===== config.mk =====
export PLATFORM = asap7
export DESIGN_NAME = button_conditioner
export DESIGN_NICKNAME = d
export VERILOG_FILES = /design/src/rtl/button_conditioner.sv
export SDC_FILE = /design/constraint.sdc
export NUM_CORES = 1
export LEC_CHECK = 0
export BUFFER_PORTS_ARGS = -buffer_cell BUFx3_ASAP7_75t_R
export CAP_MARGIN = 40
export CELL_PAD_IN_SITES_DETAIL_PLACEMENT = 0
export CELL_PAD_IN_SITES_GLOBAL_PLACEMENT = 2
export CORE_MARGIN = 1.2
export CORE_UTILIZATION = 38
export CORNER = TC
export CTS_CLUSTER_DIAMETER = 5
export DETAILED_ROUTE_END_ITERATION = 10
export PLACE_DENSITY_LB_ADDON = 0.3
export SLEW_MARGIN = 20
export SYNTH_ARGS = -nofsm -noshare
export SYNTH_HDL_FRONTEND = slang
export SYNTH_SLANG_ARGS = --single-unit

===== constraint.sdc =====
# times in ps, capacitances in fF
create_clock -name Clock -period 360 [get_ports Clock]
set_input_delay 72 -clock Clock [delete_from_list [all_inputs] [get_ports Clock]]
set_output_delay 72 -clock Clock [all_outputs]
set_load 3 [all_outputs]

===== src/rtl/button_conditioner.sv =====
// -----------------------------------------------------------------------------
// button_conditioner
//
// Debounces the synchronized active-low push-button lines and classifies each
// press as short or long. Every channel is independent; all channels share one
// tick prescaler that also drives the exported Tick strobe.
//
// Ports:
//   Clock       in   system clock (single domain)
//   Reset       in   asynchronous, active-high reset
//   nButton     in   [NUM_BUTTONS] synchronized raw buttons, 0 = pressed
//   Held        out  [NUM_BUTTONS] debounced level, 1 = pressed
//   ShortPress  out  [NUM_BUTTONS] 1-cycle pulse on release of a short press
//   LongPress   out  [NUM_BUTTONS] 1-cycle pulse when a press reaches LONG_TICKS
//   Repeat      out  [NUM_BUTTONS] 1-cycle auto-repeat pulse while long-held
//   Tick        out  1-cycle prescaler tick (registered)
//
// Optional feature macro: BUTTON_AUTO_REPEAT_EN
//   defined   -> Repeat pulses every REPEAT_TICKS ticks while in LONG
//   undefined -> Repeat tied to 0, no repeat counters built
//
// Event pulses and Held leave through the same number of register stages, so
// a ShortPress lines up with the falling edge of Held.
// -----------------------------------------------------------------------------
module button_conditioner #(
    parameter int NUM_BUTTONS    = 2,
    parameter int TICK_DIV       = 32,
    parameter int DEBOUNCE_TICKS = 20,
    parameter int LONG_TICKS     = 1024,
    parameter int REPEAT_TICKS   = 256
) (
    input  logic                   Clock,
    input  logic                   Reset,
    input  logic [NUM_BUTTONS-1:0] nButton,
    output logic [NUM_BUTTONS-1:0] Held,
    output logic [NUM_BUTTONS-1:0] ShortPress,
    output logic [NUM_BUTTONS-1:0] LongPress,
    output logic [NUM_BUTTONS-1:0] Repeat,
    output logic                   Tick
);

    localparam int TICK_W = (TICK_DIV > 1)       ? $clog2(TICK_DIV)       : 1;
    localparam int DB_W   = (DEBOUNCE_TICKS > 1) ? $clog2(DEBOUNCE_TICKS) : 1;
    localparam int HOLD_W = (LONG_TICKS > 1)     ? $clog2(LONG_TICKS)     : 1;

    localparam logic [TICK_W-1:0] TICK_LAST = TICK_W'(TICK_DIV - 1);
    localparam logic [DB_W-1:0]   DB_LAST   = DB_W'(DEBOUNCE_TICKS - 1);
    localparam logic [HOLD_W-1:0] HOLD_LAST = HOLD_W'(LONG_TICKS - 1);

    if (TICK_DIV < 2 || DEBOUNCE_TICKS < 2 || LONG_TICKS < 2 ||
        REPEAT_TICKS < 1 || NUM_BUTTONS < 1) begin : gBadParams
        $error("button_conditioner: TICK_DIV, DEBOUNCE_TICKS, LONG_TICKS must be >= 2");
    end

    typedef enum logic [1:0] {
        IDLE    = 2'd0,
        PRESSED = 2'd1,
        LONG    = 2'd2
    } chanState_t;

    // ---------------- shared prescaler ----------------
    logic [TICK_W-1:0] tickCount;
    logic              tickInt;

    assign tickInt = (tickCount == TICK_LAST);

    // NOTE: clocked state uses non-blocking assignments so every flop samples
    // pre-edge values, independent of statement order.
    always_ff @(posedge Clock or posedge Reset) begin
        if (Reset) begin
            tickCount <= '0;
            Tick      <= 1'b0;
        end else begin
            tickCount <= tickInt ? '0 : tickCount + 1'b1;
            Tick      <= tickInt;
        end
    end

    // ---------------- per-channel logic ----------------
    for (genvar i = 0; i < NUM_BUTTONS; i++) begin : gChan
        logic              raw;
        logic              stable;
        logic [DB_W-1:0]   dbCount;
        logic              accept;
        logic              acceptRise;
        logic              acceptFall;
        chanState_t        state;
        chanState_t        stateNext;
        logic [HOLD_W-1:0] holdCount;
        logic [HOLD_W-1:0] holdNext;
        logic              shortNext;
        logic              longNext;
        logic              shortEvt;
        logic              longEvt;
        logic              heldQ;
        logic              shortQ;
        logic              longQ;

        assign raw        = ~nButton[i];
        // A change is accepted on the tick that completes DEBOUNCE_TICKS
        // consecutive ticks of a differing level.
        assign accept     = tickInt && (raw != stable) && (dbCount == DB_LAST);
        assign acceptRise = accept && raw;
        assign acceptFall = accept && !raw;

        // The count clears on any clock where the input agrees with the
        // stable level, so a glitch never accumulates across bounces.
        always_ff @(posedge Clock or posedge Reset) begin
            if (Reset) begin
                stable  <= 1'b0;
                dbCount <= '0;
            end else if (raw == stable) begin
                dbCount <= '0;
            end else if (tickInt) begin
                if (dbCount == DB_LAST) begin
                    stable  <= raw;
                    dbCount <= '0;
                end else begin
                    dbCount <= dbCount + 1'b1;
                end
            end
        end

`ifdef BUTTON_AUTO_REPEAT_EN
        localparam int             REP_W    = (REPEAT_TICKS > 1) ? $clog2(REPEAT_TICKS) : 1;
        localparam logic [REP_W-1:0] REP_LAST = REP_W'(REPEAT_TICKS - 1);
        logic [REP_W-1:0] repCount;
        logic [REP_W-1:0] repCountNext;
        logic             repeatNext;
        logic             repeatEvt;
        logic             repeatQ;
`endif

        // NOTE: every signal driven here gets a default first, so no path
        // through the case can leave one unassigned and infer a latch.
        always_comb begin
            stateNext = state;
            holdNext  = holdCount;
            shortNext = 1'b0;
            longNext  = 1'b0;
`ifdef BUTTON_AUTO_REPEAT_EN
            repCountNext = repCount;
            repeatNext   = 1'b0;
`endif
            unique case (state)
                IDLE: begin
                    if (acceptRise) begin
                        stateNext = PRESSED;
                        holdNext  = '0;
                    end
                end
                PRESSED: begin
                    // Release is checked first so it wins over a same-tick
                    // long threshold.
                    if (acceptFall) begin
                        stateNext = IDLE;
                        shortNext = 1'b1;
                    end else if (tickInt) begin
                        if (holdCount == HOLD_LAST) begin
                            stateNext = LONG;
                            longNext  = 1'b1;
`ifdef BUTTON_AUTO_REPEAT_EN
                            repCountNext = '0;
`endif
                        end else begin
                            // Stops at HOLD_LAST, so it saturates rather than wraps.
                            holdNext = holdCount + 1'b1;
                        end
                    end
                end
                LONG: begin
                    if (acceptFall) begin
                        stateNext = IDLE;
                    end
`ifdef BUTTON_AUTO_REPEAT_EN
                    else if (tickInt) begin
                        if (repCount == REP_LAST) begin
                            repeatNext   = 1'b1;
                            repCountNext = '0;
                        end else begin
                            repCountNext = repCount + 1'b1;
                        end
                    end
`endif
                end
                default: stateNext = IDLE;
            endcase
        end

        // NOTE: reset clears every flop, including the event pipeline, so a
        // press interrupted by reset can never leak a pulse afterwards.
        always_ff @(posedge Clock or posedge Reset) begin
            if (Reset) begin
                state     <= IDLE;
                holdCount <= '0;
                shortEvt  <= 1'b0;
                longEvt   <= 1'b0;
                heldQ     <= 1'b0;
                shortQ    <= 1'b0;
                longQ     <= 1'b0;
            end else begin
                state     <= stateNext;
                holdCount <= holdNext;
                shortEvt  <= shortNext;
                longEvt   <= longNext;
                heldQ     <= stable;
                shortQ    <= shortEvt;
                longQ     <= longEvt;
            end
        end

        assign Held[i]       = heldQ;
        assign ShortPress[i] = shortQ;
        assign LongPress[i]  = longQ;

`ifdef BUTTON_AUTO_REPEAT_EN
        always_ff @(posedge Clock or posedge Reset) begin
            if (Reset) begin
                repCount  <= '0;
                repeatEvt <= 1'b0;
                repeatQ   <= 1'b0;
            end else begin
                repCount  <= repCountNext;
                repeatEvt <= repeatNext;
                repeatQ   <= repeatEvt;
            end
        end

        assign Repeat[i] = repeatQ;
`else
        assign Repeat[i] = 1'b0;
`endif
    end

endmodule


# [Yosys cells after proc, flatten, opt, wreduce, memory -nomap -nowiden]
# Index checks and enable logic that the tools add are counted.
[totals] regBits=52 inputBits=4
[classes] eq_ne=27 reduce_logical=20 n_mux=41 add_sub_neg=5 bitwise_logic=4
[ops] cell="$mux W10" count=8
[ops] cell="$pmux W10 S2" count=2
[ops] cell="$mux W5" count=7
[ops] cell="$add A10 B1 Y10 const B" count=2
[ops] cell="$eq A10 B10 Y1 const B" count=2
[ops] cell="$mux W2" count=10
[ops] cell="$ne A2 B2 Y1 const B" count=10
[ops] cell="$add A5 B1 Y5 const B" count=3
[ops] cell="$eq A5 B5 Y1 const B" count=3
[ops] cell="$mux W1" count=12
[ops] cell="$ne A3 B3 Y1 const B" count=4
[ops] cell="$pmux W2 S3" count=2
[ops] cell="$reduce_and A5 Y1" count=2
[ops] cell="$logic_and A1 B1 Y1" count=8
[ops] cell="$reduce_and A4 Y1" count=2
[ops] cell="$reduce_bool A2 Y1" count=4
[ops] cell="$reduce_and A3 Y1" count=2
[ops] cell="$eq A2 B1 Y1 const B" count=2
[ops] cell="$eq A2 B2 Y1 const B" count=2
[ops] cell="$logic_not A2 Y1" count=2
[ops] cell="$not A1 Y1" count=4
[ops] cell="$eq A1 B1 Y1" count=2
[ops] cell="$ne A1 B1 Y1" count=2

# [Logic depth before layout (Yosys ltp)]
# Gate-level depths: netlist of run 1.
[logic_depth] word_depth=7 depth_mapped=8

# [Least setup slack after synthesis of run 1]
# Ideal clock, no wire load.
[synth_path] path_type="register -> register" from="register tickCount[0]" to="register gChan[0].holdCount[9]" period_less_slack_ps=365.2 n_path_buf=2 setup_slack_ps=-5.2 required_ps=341.2 path_stages_with_launch=9 t_arrival_ps=346.4 path_cell_list="DFFASRHQNx1 > OR5x1 > BUFx3 > OR5x1 > OA21x2 > OA211x2 > BUFx3 > NAND2x1 > OA21x2"
[synth_via] elab_chain_cells=6
[synth_rtl] element="from (decl)" line="62" source="logic [TICK_W-1:0] tickCount;"
[synth_rtl] element="from (signal assigned)" line="74" source="tickCount <= tickInt ? '0 : tickCount + 1'b1;"
[synth_rtl] element="$eq A5 B5 Y1 (*)" line="65" source="assign tickInt = (tickCount == TICK_LAST);"
[synth_rtl] element="$logic_and A1 B1 Y1 (2 in a row)" line="102" source="assign accept = tickInt && (raw != stable) && (dbCount == DB_LAST);"
[synth_rtl] element="$logic_and A1 B1 Y1, on equally long branches" line="104, 103"
[synth_rtl] element="$ne A2 B2 Y1 (no source line)"
[synth_rtl] element="$reduce_and A5 Y1 (no source line) (*)"
[synth_rtl] element="to (signal assigned)" line="203" source="holdCount <= holdNext;"
[synth_rtl] element="to (decl)" line="89" source="logic [HOLD_W-1:0] holdCount;"
# Mark *: on every way between the ends. The rest lies on a longest branch, timed or not.
# A chain may end at the register's enable or synchronous reset.

# [Worst setup path in the final report of run 1]
[layout_path] from="register tickCount[4]" to="register gChan[0].holdCount[5]"
[layout_via] elab_chain_cells=6
[layout_rtl] element="$eq A5 B5 Y1 (*)" line="65"
[layout_rtl] element="via tickInt" line="63" source="logic tickInt;"
[layout_rtl] element="$logic_and A1 B1 Y1 (2 in a row)" line="102"
[layout_rtl] element="$logic_and A1 B1 Y1, on equally long branches" line="104, 103"
[layout_rtl] element="$ne A2 B2 Y1 (no source line)"
[layout_rtl] element="$reduce_and A5 Y1 (no source line) (*)"
# The timed path passes the listed nets; every way through them passes the cells marked *.

==> results of run 1 <==
[critical path, cell delays in order (launching register included)]
cell and delay (ps):
DFFASRHQNx1 75, OR5x1 54, BUFx3 39, INVx1 20, AND3x1 61, AND5x1 51
OR3x1 18
[state kept, by name, summed over array words and instances, names as in the netlist, 2 cells and up]
name	flops
gChan.state	4
gChan.longQ	2
gChan.heldQ	2
gChan.longEvt	2
gChan.shortQ	2
gChan.holdCount	20
tickCount	5
gChan.shortEvt	2
gChan.stable	2
gChan.dbCount	10
[layout make-up]
cell class / instances / area [sq um]
multi-input combinational: 187 / 18.8
clock inverter: 1 / 0.0875
sequential: 52 / 19.7
inverter: 39 / 1.72
clock buffer: 7 / 0.612
tie: 54 / 2.36
tap: 76 / 2.22
fill: 558 / 58.7
timing repair buffer: 29 / 2.74
[final timing paths]
kind | from | endpoint | slack (ps) | depth (start not counted)
worst max register to register | tickCount[4] | gChan[0].holdCount[5] | 24 | 6
min in group Clock | nButton[1] | gChan[1].shortEvt | 29 | 2
worst min-delay path | Reset | gChan[0].holdCount[1] | 23 | 2
max in group asynchronous | Reset | gChan[0].dbCount[4] | 224 | 4
worst min register to register | gChan[0].shortEvt | gChan[0].shortQ | 40 | 1
worst max-delay path | tickCount[4] | gChan[0].holdCount[5] | 24 | 6
[through the flow]
step	std cells	util (%)
floorplan	350	-
global placement	434	44.0
detailed placement	434	44.0
CTS	442	44.7
global route	445	45.1
finish	445	45.1
[cell usage after synthesis]
library cell	n
AND2x2	16
AND3x1	10
AND4x1	11
AND5x1	6
AO21x1	25
AO32x1	4
AOI211x1	2
AOI21x1	1
AOI221x1	1
AOI22x1	1
BUFx2	16
BUFx3	2
BUFx6f	1
DFFASRHQNx1	52
INVx1	39
NAND2x1	11
NAND3x1	1
NOR2x1	21
NOR3x1	1
OA211x2	3
OA21x2	11
OAI21x1	12
OAI22x1	1
OR2x2	10
OR3x1	17
OR4x1	9
OR5x1	5
TIEHIx1	1
TIELOx1	1
XOR2x2	7
[cell families after synthesis]
kind of cell	after synthesis	synth area share (%)
other	2	0.210
AOI/OAI and AO/OA	61	15.6
xor gates and xnor gates	7	2.69
DFF	52	47.3
and+or+nand+nor	118	26.6
buffers and inverters	58	7.66
[per-layer routing]
metal	GRT usage [%]	vias to the layer above	wire length (um)
M7	0	-	0
M6	0	0	0
M5	1.22	0	10
M4	1.52	9	46
M3	10.1	126	338
M2	13.6	1614	322
M1	-	1102	-
[power by group through the flow]
stage / Combinational, W / Clock (W) / Sequential, W
floorplan: 0.0000266 / 0 / 0.000124
global placement: 0.0000304 / 0 / 0.000125
detailed placement: 0.0000306 / 0 / 0.000125
CTS: 0.0000306 / 0.0000856 / 0.000121
global route: 0.0000348 / 0.0000901 / 0.000121
finish: 0.0000323 / 0.0000822 / 0.000121
==> flow_summary.toml, run 1 <==
[timing]
fmax_mhz = 2980
clock_skew_ps = 6.53
hold_viol_final = 0
min_period_over_period_pct = 93.3
period_needed_ps = 336
rsz0062_at_grt = "no"
whs_ps = 22.8
setup_violations = 0
worst_pin_slew_ps = 99.4
slew_headroom_pct = 68.9
tns_ps = 0
setup_ws_ps = 24.0
drv_slew = 0

[cells_and_area]
fin_nets = 372
num_antenna_cells = 0
syn2layout_area_growth_pct = 15.8
layout_common_cells = "52 x DFFASRHQNx1, 52 x TIEHIx1, 38 x INVx1, 27 x BUFx3, 25 x AO21x1"
finalInstanceArea_sq_um = 48.3
drive_above_1_share_pct = 23.3

[routing]
wl_per_cell_um = 1.61
drt-initial-drc-count = 59
drtPass1Iterations = 4
drc_errors = 0
viasPerCell = 6.41
wirelength_um = 717
ant_nets = 0
vias = 2851

[pwr]
combPwrFrac_pct = 13.7
seq_power_share_pct = 51.3
p_sw_w = 0.0000813
power.density_nw_per_um2 = 4870
p_leak_nw = 36.3
ir_drop_mv = 2.07
finalPower_w = 0.000235
p_clk_share_pct = 34.9
swShare_pct = 34.5
intPower_w = 0.000154

[outcome]
outcome = "finished clean"

[clock_network]
cts_buffers = 5
cts_tree = "done"
cts-resized-gates = 0
ctsLongestPathBuffers = 2
clk_pin_slew_ps = 47
post_cts.repair.setup_buffers = 0
clock_sinks = 52
htreeDepth = 2
cts_hold_buf = 0
clk_latency_ps = 59
clock_tree.root_cell = "BUFx2"

[synthesis]
synth_top_area_share_pct = 47.3
synth_warnings = 1
synth_cell_types = 30
ys_ff_latch = 52
yosys.area.top_type = "DFFASRHQNx1"
postSynthCellCount = 298
synthTopCellsByArea = "DFFASRHQNx1 47%, AO21x1 5.2%, NOR2x1 4.4%"
synth-seq-area-share_pct = 47.3
synth.avg_cell_area_sq_um = 0.140
syn-cell-area_sq_um = 41.7

[grt]
grtUsageTotal_pct = 5.39
grt_first_pass_wirelength_um = 1180
gr-total-overflow = 0
grt_max_degree = 53
grt_pass1_vias = 2573

[floorplanning]
design.core.area_sq_um = 107
die_x_um = 12.9
rows = 38
start_util_pct = 39.0
die_y_um = 12.9
design.portCount = 13
dieArea_sq_um = 166

[placed_design]
pre_cts_ws_ps = 12.7
gp_congestion = 0.522
dpl_cell_area_sq_um = 47.1
hpwl_um = 474
io_buffers = 10

[run]
max-cap-violations = 0

[critical_path]
cp.required_ps = 404
endpoint_kind = "flip-flop"
start_kind = "flip-flop"
critPathArrivalTime_ps = 380
crit_path_max_fanout = 18
critPathKind = "flip-flop to flip-flop"

[hold_path]
hp-class = "input port to asynchronous set/reset pin"
No activity file was read; power rests on OpenSTA's default activity.
==> run 2, diff against run 1 <==
--- a/config.mk
+++ b/config.mk
@@ -5,6 +5,7 @@
 export SDC_FILE = /design/constraint.sdc
 export NUM_CORES = 1
 export LEC_CHECK = 0
+export ABC_AREA = 1
 export BUFFER_PORTS_ARGS = -buffer_cell BUFx3_ASAP7_75t_R
 export CAP_MARGIN = 40
 export CELL_PAD_IN_SITES_DETAIL_PLACEMENT = 0
==> flow_summary.toml, run 2 <==
[routing]
ant_nets = 0
drt-initial-drc-count = 37
drtPass1Iterations = 2
wl_per_cell_um = 1.46
viasPerCell = 5.73
drc_errors = 0
wirelength_um = 762
vias = 2993

[synthesis]
yosys-top-cells-count = "73 x INVx1, 52 x DFFASRHQNx1, 48 x NOR2x1, 43 x NAND2x1, 21 x OAI21x1"
syn-cell-area_sq_um = 49.6
yosys.area.top_type = "DFFASRHQNx1"
yosys.area_share.xor_xnor_pct = 3.23
synth_compound_gate_area_share_pct = 13.6
synth.avg_cell_area_sq_um = 0.133
postSynthCellCount = 374
ys_ff_latch = 52
synth_warnings = 1
synth-seq-area-share_pct = 39.7
synth-simple-area-share_pct = 33.5
ys.flop_type = "DFFASRHQNx1"
synth_cell_types = 32
async_reset_ff_share_pct = 100
synthTopCellsByArea = "DFFASRHQNx1 40%, NOR2x1 8.5%, NAND2x1 7.6%"
synth_top_area_share_pct = 39.7
yosysMostFrequentCell = "INVx1"
synth_fa_ha_area_share_pct = 0
synth_comb_area_leader = "simple AND/OR/NAND/NOR gates"

[grt]
gr-total-overflow = 0
grt_max_degree = 53
grt_first_pass_wirelength_um = 1350
grt_pass1_vias = 2871
grtUsageTotal_pct = 5.24

[floorplanning]
dieArea_sq_um = 191
start_util_pct = 39.5
die_x_um = 13.8
rows = 41
die_y_um = 13.8
design.portCount = 13
design.core.area_sq_um = 126

[clock_network]
clock_sinks = 52
ctsLongestPathBuffers = 2
clk_pin_slew_ps = 30
htreeDepth = 2
cts_hold_buf = 0
cts-resized-gates = 0
clk_latency_ps = 60
cts_buffers = 5
clock_tree.root_cell = "BUFx4"
cts_tree = "done"
post_cts.repair.setup_buffers = 0

[cells_and_area]
largest_reg_flops = 20
mostFrequentLayoutCell = "INVx1"
largest_registers = "gChan.holdCount x20, gChan.dbCount x10, tickCount x5"
top_register = "gChan.holdCount"
layout_common_cells = "72 x INVx1, 52 x DFFASRHQNx1, 52 x TIEHIx1, 48 x NOR2x1, 43 x NAND2x1"
syn2layout_area_growth_pct = 12.9
num_antenna_cells = 0
fin_nets = 443
drive_above_1_share_pct = 15.5

[critical_path]
critical_path.cell_chain = "NOR3x1, NAND3x1, NOR2x1, NAND2x1, NOR2x1, OAI21x1, BUFx3, AOI21x1, NOR2x1"
start_kind = "flip-flop"
endpoint_kind = "flip-flop"
critPathArrivalTime_ps = 367
cpPeakStageDelay_ps = 78
timing.critical_path.mode_cell = "NOR2x1"
crit_path_max_fanout = 10
slowest_stage = "DFFASRHQNx1"
critPathKind = "flip-flop to flip-flop"
cp.required_ps = 403

[timing]
period_needed_ps = 324
whs_ps = 15.9
min_period_over_period_pct = 90.1
drv_slew = 0
worst_pin_slew_ps = 79.1
rsz0062_at_grt = "no"
fmax_mhz = 3080
tns_ps = 0
setup_violations = 0
hold_viol_final = 0
slew_headroom_pct = 75.3
clock_skew_ps = 4.09

[placed_design]
hpwl_um = 546
io_buffers = 10
gp_congestion = 0.523

[outcome]
outcome = "finished clean"

[run]
max-cap-violations = 0

[pwr]
p_leak_nw = 37.2
finalPower_w = 0.000513
power.density_nw_per_um2 = 9150
ir_drop_mv = 3.67

[hold_path]
hp-class = "input port to asynchronous set/reset pin"
[run 2: cell types whose count changed after synthesis, sizes merged, moves of 8 or more]
cell / delta
AOI21: +18
NOR2: +31
NAND2: +34
NOR3: +13
OR2: -9
AND2: -9
AO21: -19
OR3: -15
OR4: -8
INV: +36
NAND3: +18
AND4: -10
OAI21: +9
[run 2: cells by family after synthesis]
family / after synthesis
XOR/XNOR: 10
other: 2
flip-flops: 52
AND/OR/NAND/NOR: 158
buffers and inverters: 92
AO/OA/AOI/OAI: 60
[run 2: where the power goes]
part           switching (W)  internal, W   total, W
logic               0.000169    0.0000923   0.000261
registers          0.0000204     0.000142   0.000163
clock network      0.0000579    0.0000313  0.0000892
[run 2: stage by stage]
stage | instance area [sq um] | utilization [%] | std cells | setup slack (ps)
5_1_grt | 56.0 | 44.6 | 522 | 18.5
4_1_cts | 55.3 | 44.1 | 519 | 34.5
3_5_place_dp | 54.5 | 43.4 | 511 | 27.3
6_report | 56.0 | 44.6 | 522 | 35.5
3_3_place_gp | 54.5 | 43.4 | 511 | 28.5
2_1_floorplan | 51.9 | - | 426 | 51.6
[run 2: worst max-delay path, delay by kind of cell (launching register included)]
family                 cells  cell delay [ps]
DFF                        1               78
and+or+nand+nor            6              161
AOI/OAI and AO/OA          2               30
buffers and inverters      1               32
[run 2: worst paths after layout]
path | from | endpoint | slack, ps | cells past startpoint
worst min register to register | gChan[0].longEvt | gChan[0].longQ | 45 | 1
min in group Clock | nButton[1] | gChan[1].shortEvt | 36 | 3
worst max-delay path | gChan[0].holdCount[0] | gChan[0].holdCount[1] | 36 | 9
max in group asynchronous | Reset | gChan[0].holdCount[8] | 258 | 4
worst max register to register | gChan[0].holdCount[0] | gChan[0].holdCount[1] | 36 | 9
worst min-delay path | Reset | gChan[1].dbCount[3] | 16 | 2
[run 2: final cells by class]
type | instances | area, sq um
tie | 54 | 2.36
tap | 82 | 2.39
fill | 679 | 69.5
multi-input combinational | 228 | 25.0
sequential | 52 | 19.7
clock inverter | 2 | 0.190
clock buffer | 6 | 0.583
inverter | 75 | 3.34
timing repair buffer | 23 | 2.48
[run 2: per-layer routing]
layer  vias to the layer above  global-route usage, %  routed length, um
M2                        1689                   13.1                352
M4                          12                   1.23                 31
M7                           -                      0                  0
M1                        1227                      -                  -
M3                          65                   10.1                365
M5                           0                   1.16                 13
M6                           0                      0                  0
==> run 3, diff against run 2 <==
--- a/config.mk
+++ b/config.mk
@@ -10,8 +10,7 @@
 export CAP_MARGIN = 40
 export CELL_PAD_IN_SITES_DETAIL_PLACEMENT = 0
 export CELL_PAD_IN_SITES_GLOBAL_PLACEMENT = 2
-export CORE_MARGIN = 1.2
-export CORE_UTILIZATION = 38
+export CORE_UTILIZATION = 42
 export CORNER = TC
 export CTS_CLUSTER_DIAMETER = 5
 export DETAILED_ROUTE_END_ITERATION = 10
==> constraint.sdc (replaced) <==
# times in ps, capacitances in fF
create_clock -name Clock -period 350 [get_ports Clock]
set_input_delay 70 -clock Clock [delete_from_list [all_inputs] [get_ports Clock]]
set_output_delay 70 -clock Clock [all_outputs]
set_load 3 [all_outputs]
==> flow_summary.toml, run 3 (same netlist as run 2, synthesis figures left out) <==
[critical_path]
r2r_setup_slack_ps = 35
critPathKind = "flip-flop to flip-flop"
start_kind = "flip-flop"
r2r-start = "gChan[0].stable"
crit_path_max_fanout = 10
endpoint_kind = "flip-flop"
rr_endpoint = "gChan[0].holdCount[3]"
cp.required_ps = 393
critPathArrivalTime_ps = 358
rr_worst_depth = 9

[timing]
drv_slew = 0
fmax_mhz = 3180
rsz0062_at_grt = "no"
whs_ps = 34.1
period_needed_ps = 315
clock_skew_ps = 4.20
worst_pin_slew_ps = 224
min_period_over_period_pct = 89.9
slew_headroom_pct = 30.1
setup_violations = 0
tns_ps = 0
hold_viol_final = 0

[clock_network]
clk_pin_slew_ps = 31
clk_latency_ps = 61
post_cts.repair.setup_buffers = 0
cts_hold_buf = 0
ctsLongestPathBuffers = 2
cts-resized-gates = 0
cts_tree = "done"
htreeDepth = 2
clock_tree.root_cell = "BUFx4"
clock_sinks = 52
cts_buffers = 5

[hold_path]
hp-class = "input port to flip-flop"
min_path_cells = 3
hold_end = "gChan[1].shortEvt"
hold_start = "nButton[1]"

[pwr]
intPower_w = 0.000283
power.density_nw_per_um2 = 9660
ir_drop_mv = 4.39
p_clk_share_pct = 18.7
seq_power_share_pct = 31.4
p_leak_nw = 36.6
swShare_pct = 47.2
p_sw_w = 0.000253
combPwrFrac_pct = 49.9

[cells_and_area]
num_antenna_cells = 0
finalInstanceArea_sq_um = 55.5
fin_util_pct = 48.8
finalNonFillerCells = 516
syn2layout_area_growth_pct = 11.8
top_register = "gChan.holdCount"
mostFrequentLayoutCell = "INVx1"
fin_nets = 441
num-fill-cells = 639
largest_registers = "gChan.holdCount x20, gChan.dbCount x10, tickCount x5"
drive_above_1_share_pct = 15.1
largest_reg_flops = 20
layout_common_cells = "72 x INVx1, 52 x DFFASRHQNx1, 52 x TIEHIx1, 48 x NOR2x1, 43 x NAND2x1"

[grt]
grtUsageTotal_pct = 5.92
grt_max_degree = 53
grt_pass1_vias = 2776
gr-total-overflow = 0
grt_first_pass_wirelength_um = 1280

[placed_design]
gp_congestion = 0.505
io_buffers = 10
dp.cells = 507
dpl_cell_area_sq_um = 54.5
hpwl_um = 533

[floorplanning]
rows = 39
start_util_pct = 43.6
design.core.area_sq_um = 114
design.portCount = 13
dieArea_sq_um = 166
die_y_um = 12.9
die_x_um = 12.9

[routing]
drc_errors = 0
wl_m4_um = 36
drt-m2-wl_um = 334
vias = 2995
wirelength_um = 753
drt-initial-drc-count = 69
wl_per_cell_um = 1.46
drtPass1Iterations = 4
viasPerCell = 5.80
routed-wl-m3_um = 372
ant_nets = 0

[run]
max-cap-violations = 0

[outcome]
outcome = "finished clean"
## run 3: critical path, stage by stage (launching register included)
cell	delay [ps]
DFFASRHQNx1	76
XOR2x2	42
INVx1	23
NOR2x1	25
NAND2x1	19
OAI21x1	12
NAND2x1	20
BUFx3	39
NOR3x1	24
NOR2x1	12
## run 3: layer usage
metal | vias up | part of all wire, % | global-route usage [%]
M4 | 9 | 4.8 | 1.47
M2 | 1687 | 44 | 14.5
M1 | 1223 | - | -
M5 | 0 | 1.5 | 1.25
M7 | - | 0 | 0
M3 | 76 | 49 | 11.7
M6 | 0 | 0 | 0
## run 3: power groups by stage
stage | clock network [W] | registers (W) | logic (W)
after floorplan | 0 | 0.000169 | 0.000239
after global placement | 0 | 0.000172 | 0.000268
after detailed placement | 0 | 0.000172 | 0.000268
after CTS | 0.000103 | 0.000169 | 0.000269
after global routing | 0.000108 | 0.000170 | 0.000284
final | 0.000100 | 0.000168 | 0.000268
## run 3: how the worst max path moves through the flow
stage	start	end	slack, ps	cells past startpoint
2_1_floorplan	gChan[0].holdCount[0]	gChan[0].holdCount[9]	42	8
3_3_place_gp	nButton[0]	gChan[0].holdCount[2]	22	10
3_5_place_dp	nButton[0]	gChan[0].holdCount[5]	17	10
4_1_cts	gChan[1].holdCount[0]	gChan[1].holdCount[9]	31	9
5_1_grt	tickCount[0]	gChan[0].holdCount[4]	20	9
6_report	gChan[0].stable	gChan[0].holdCount[3]	35	9
## run 3: final cells by class
class	instances	area (sq um)	area share [%]
Sequential cell	52	19.7	35.5
Clock inverter	1	0.0729	0.131
Multi-Input combinational cell	228	25.0	45.0
Timing Repair Buffer	21	1.95	3.52
Clock buffer	7	0.787	1.42
Inverter	75	3.34	6.02
Tie cell	54	2.36	4.26
Tap cell	78	2.27	4.10
## run 3: per-stage QoR
stage	total power, W	setup WS (ps)
after floorplan	0.000409	41.7
after CTS	0.000540	30.6
after detailed placement	0.000441	16.9
after global routing	0.000563	20.5
after global placement	0.000440	22.2
final	0.000536	35.2
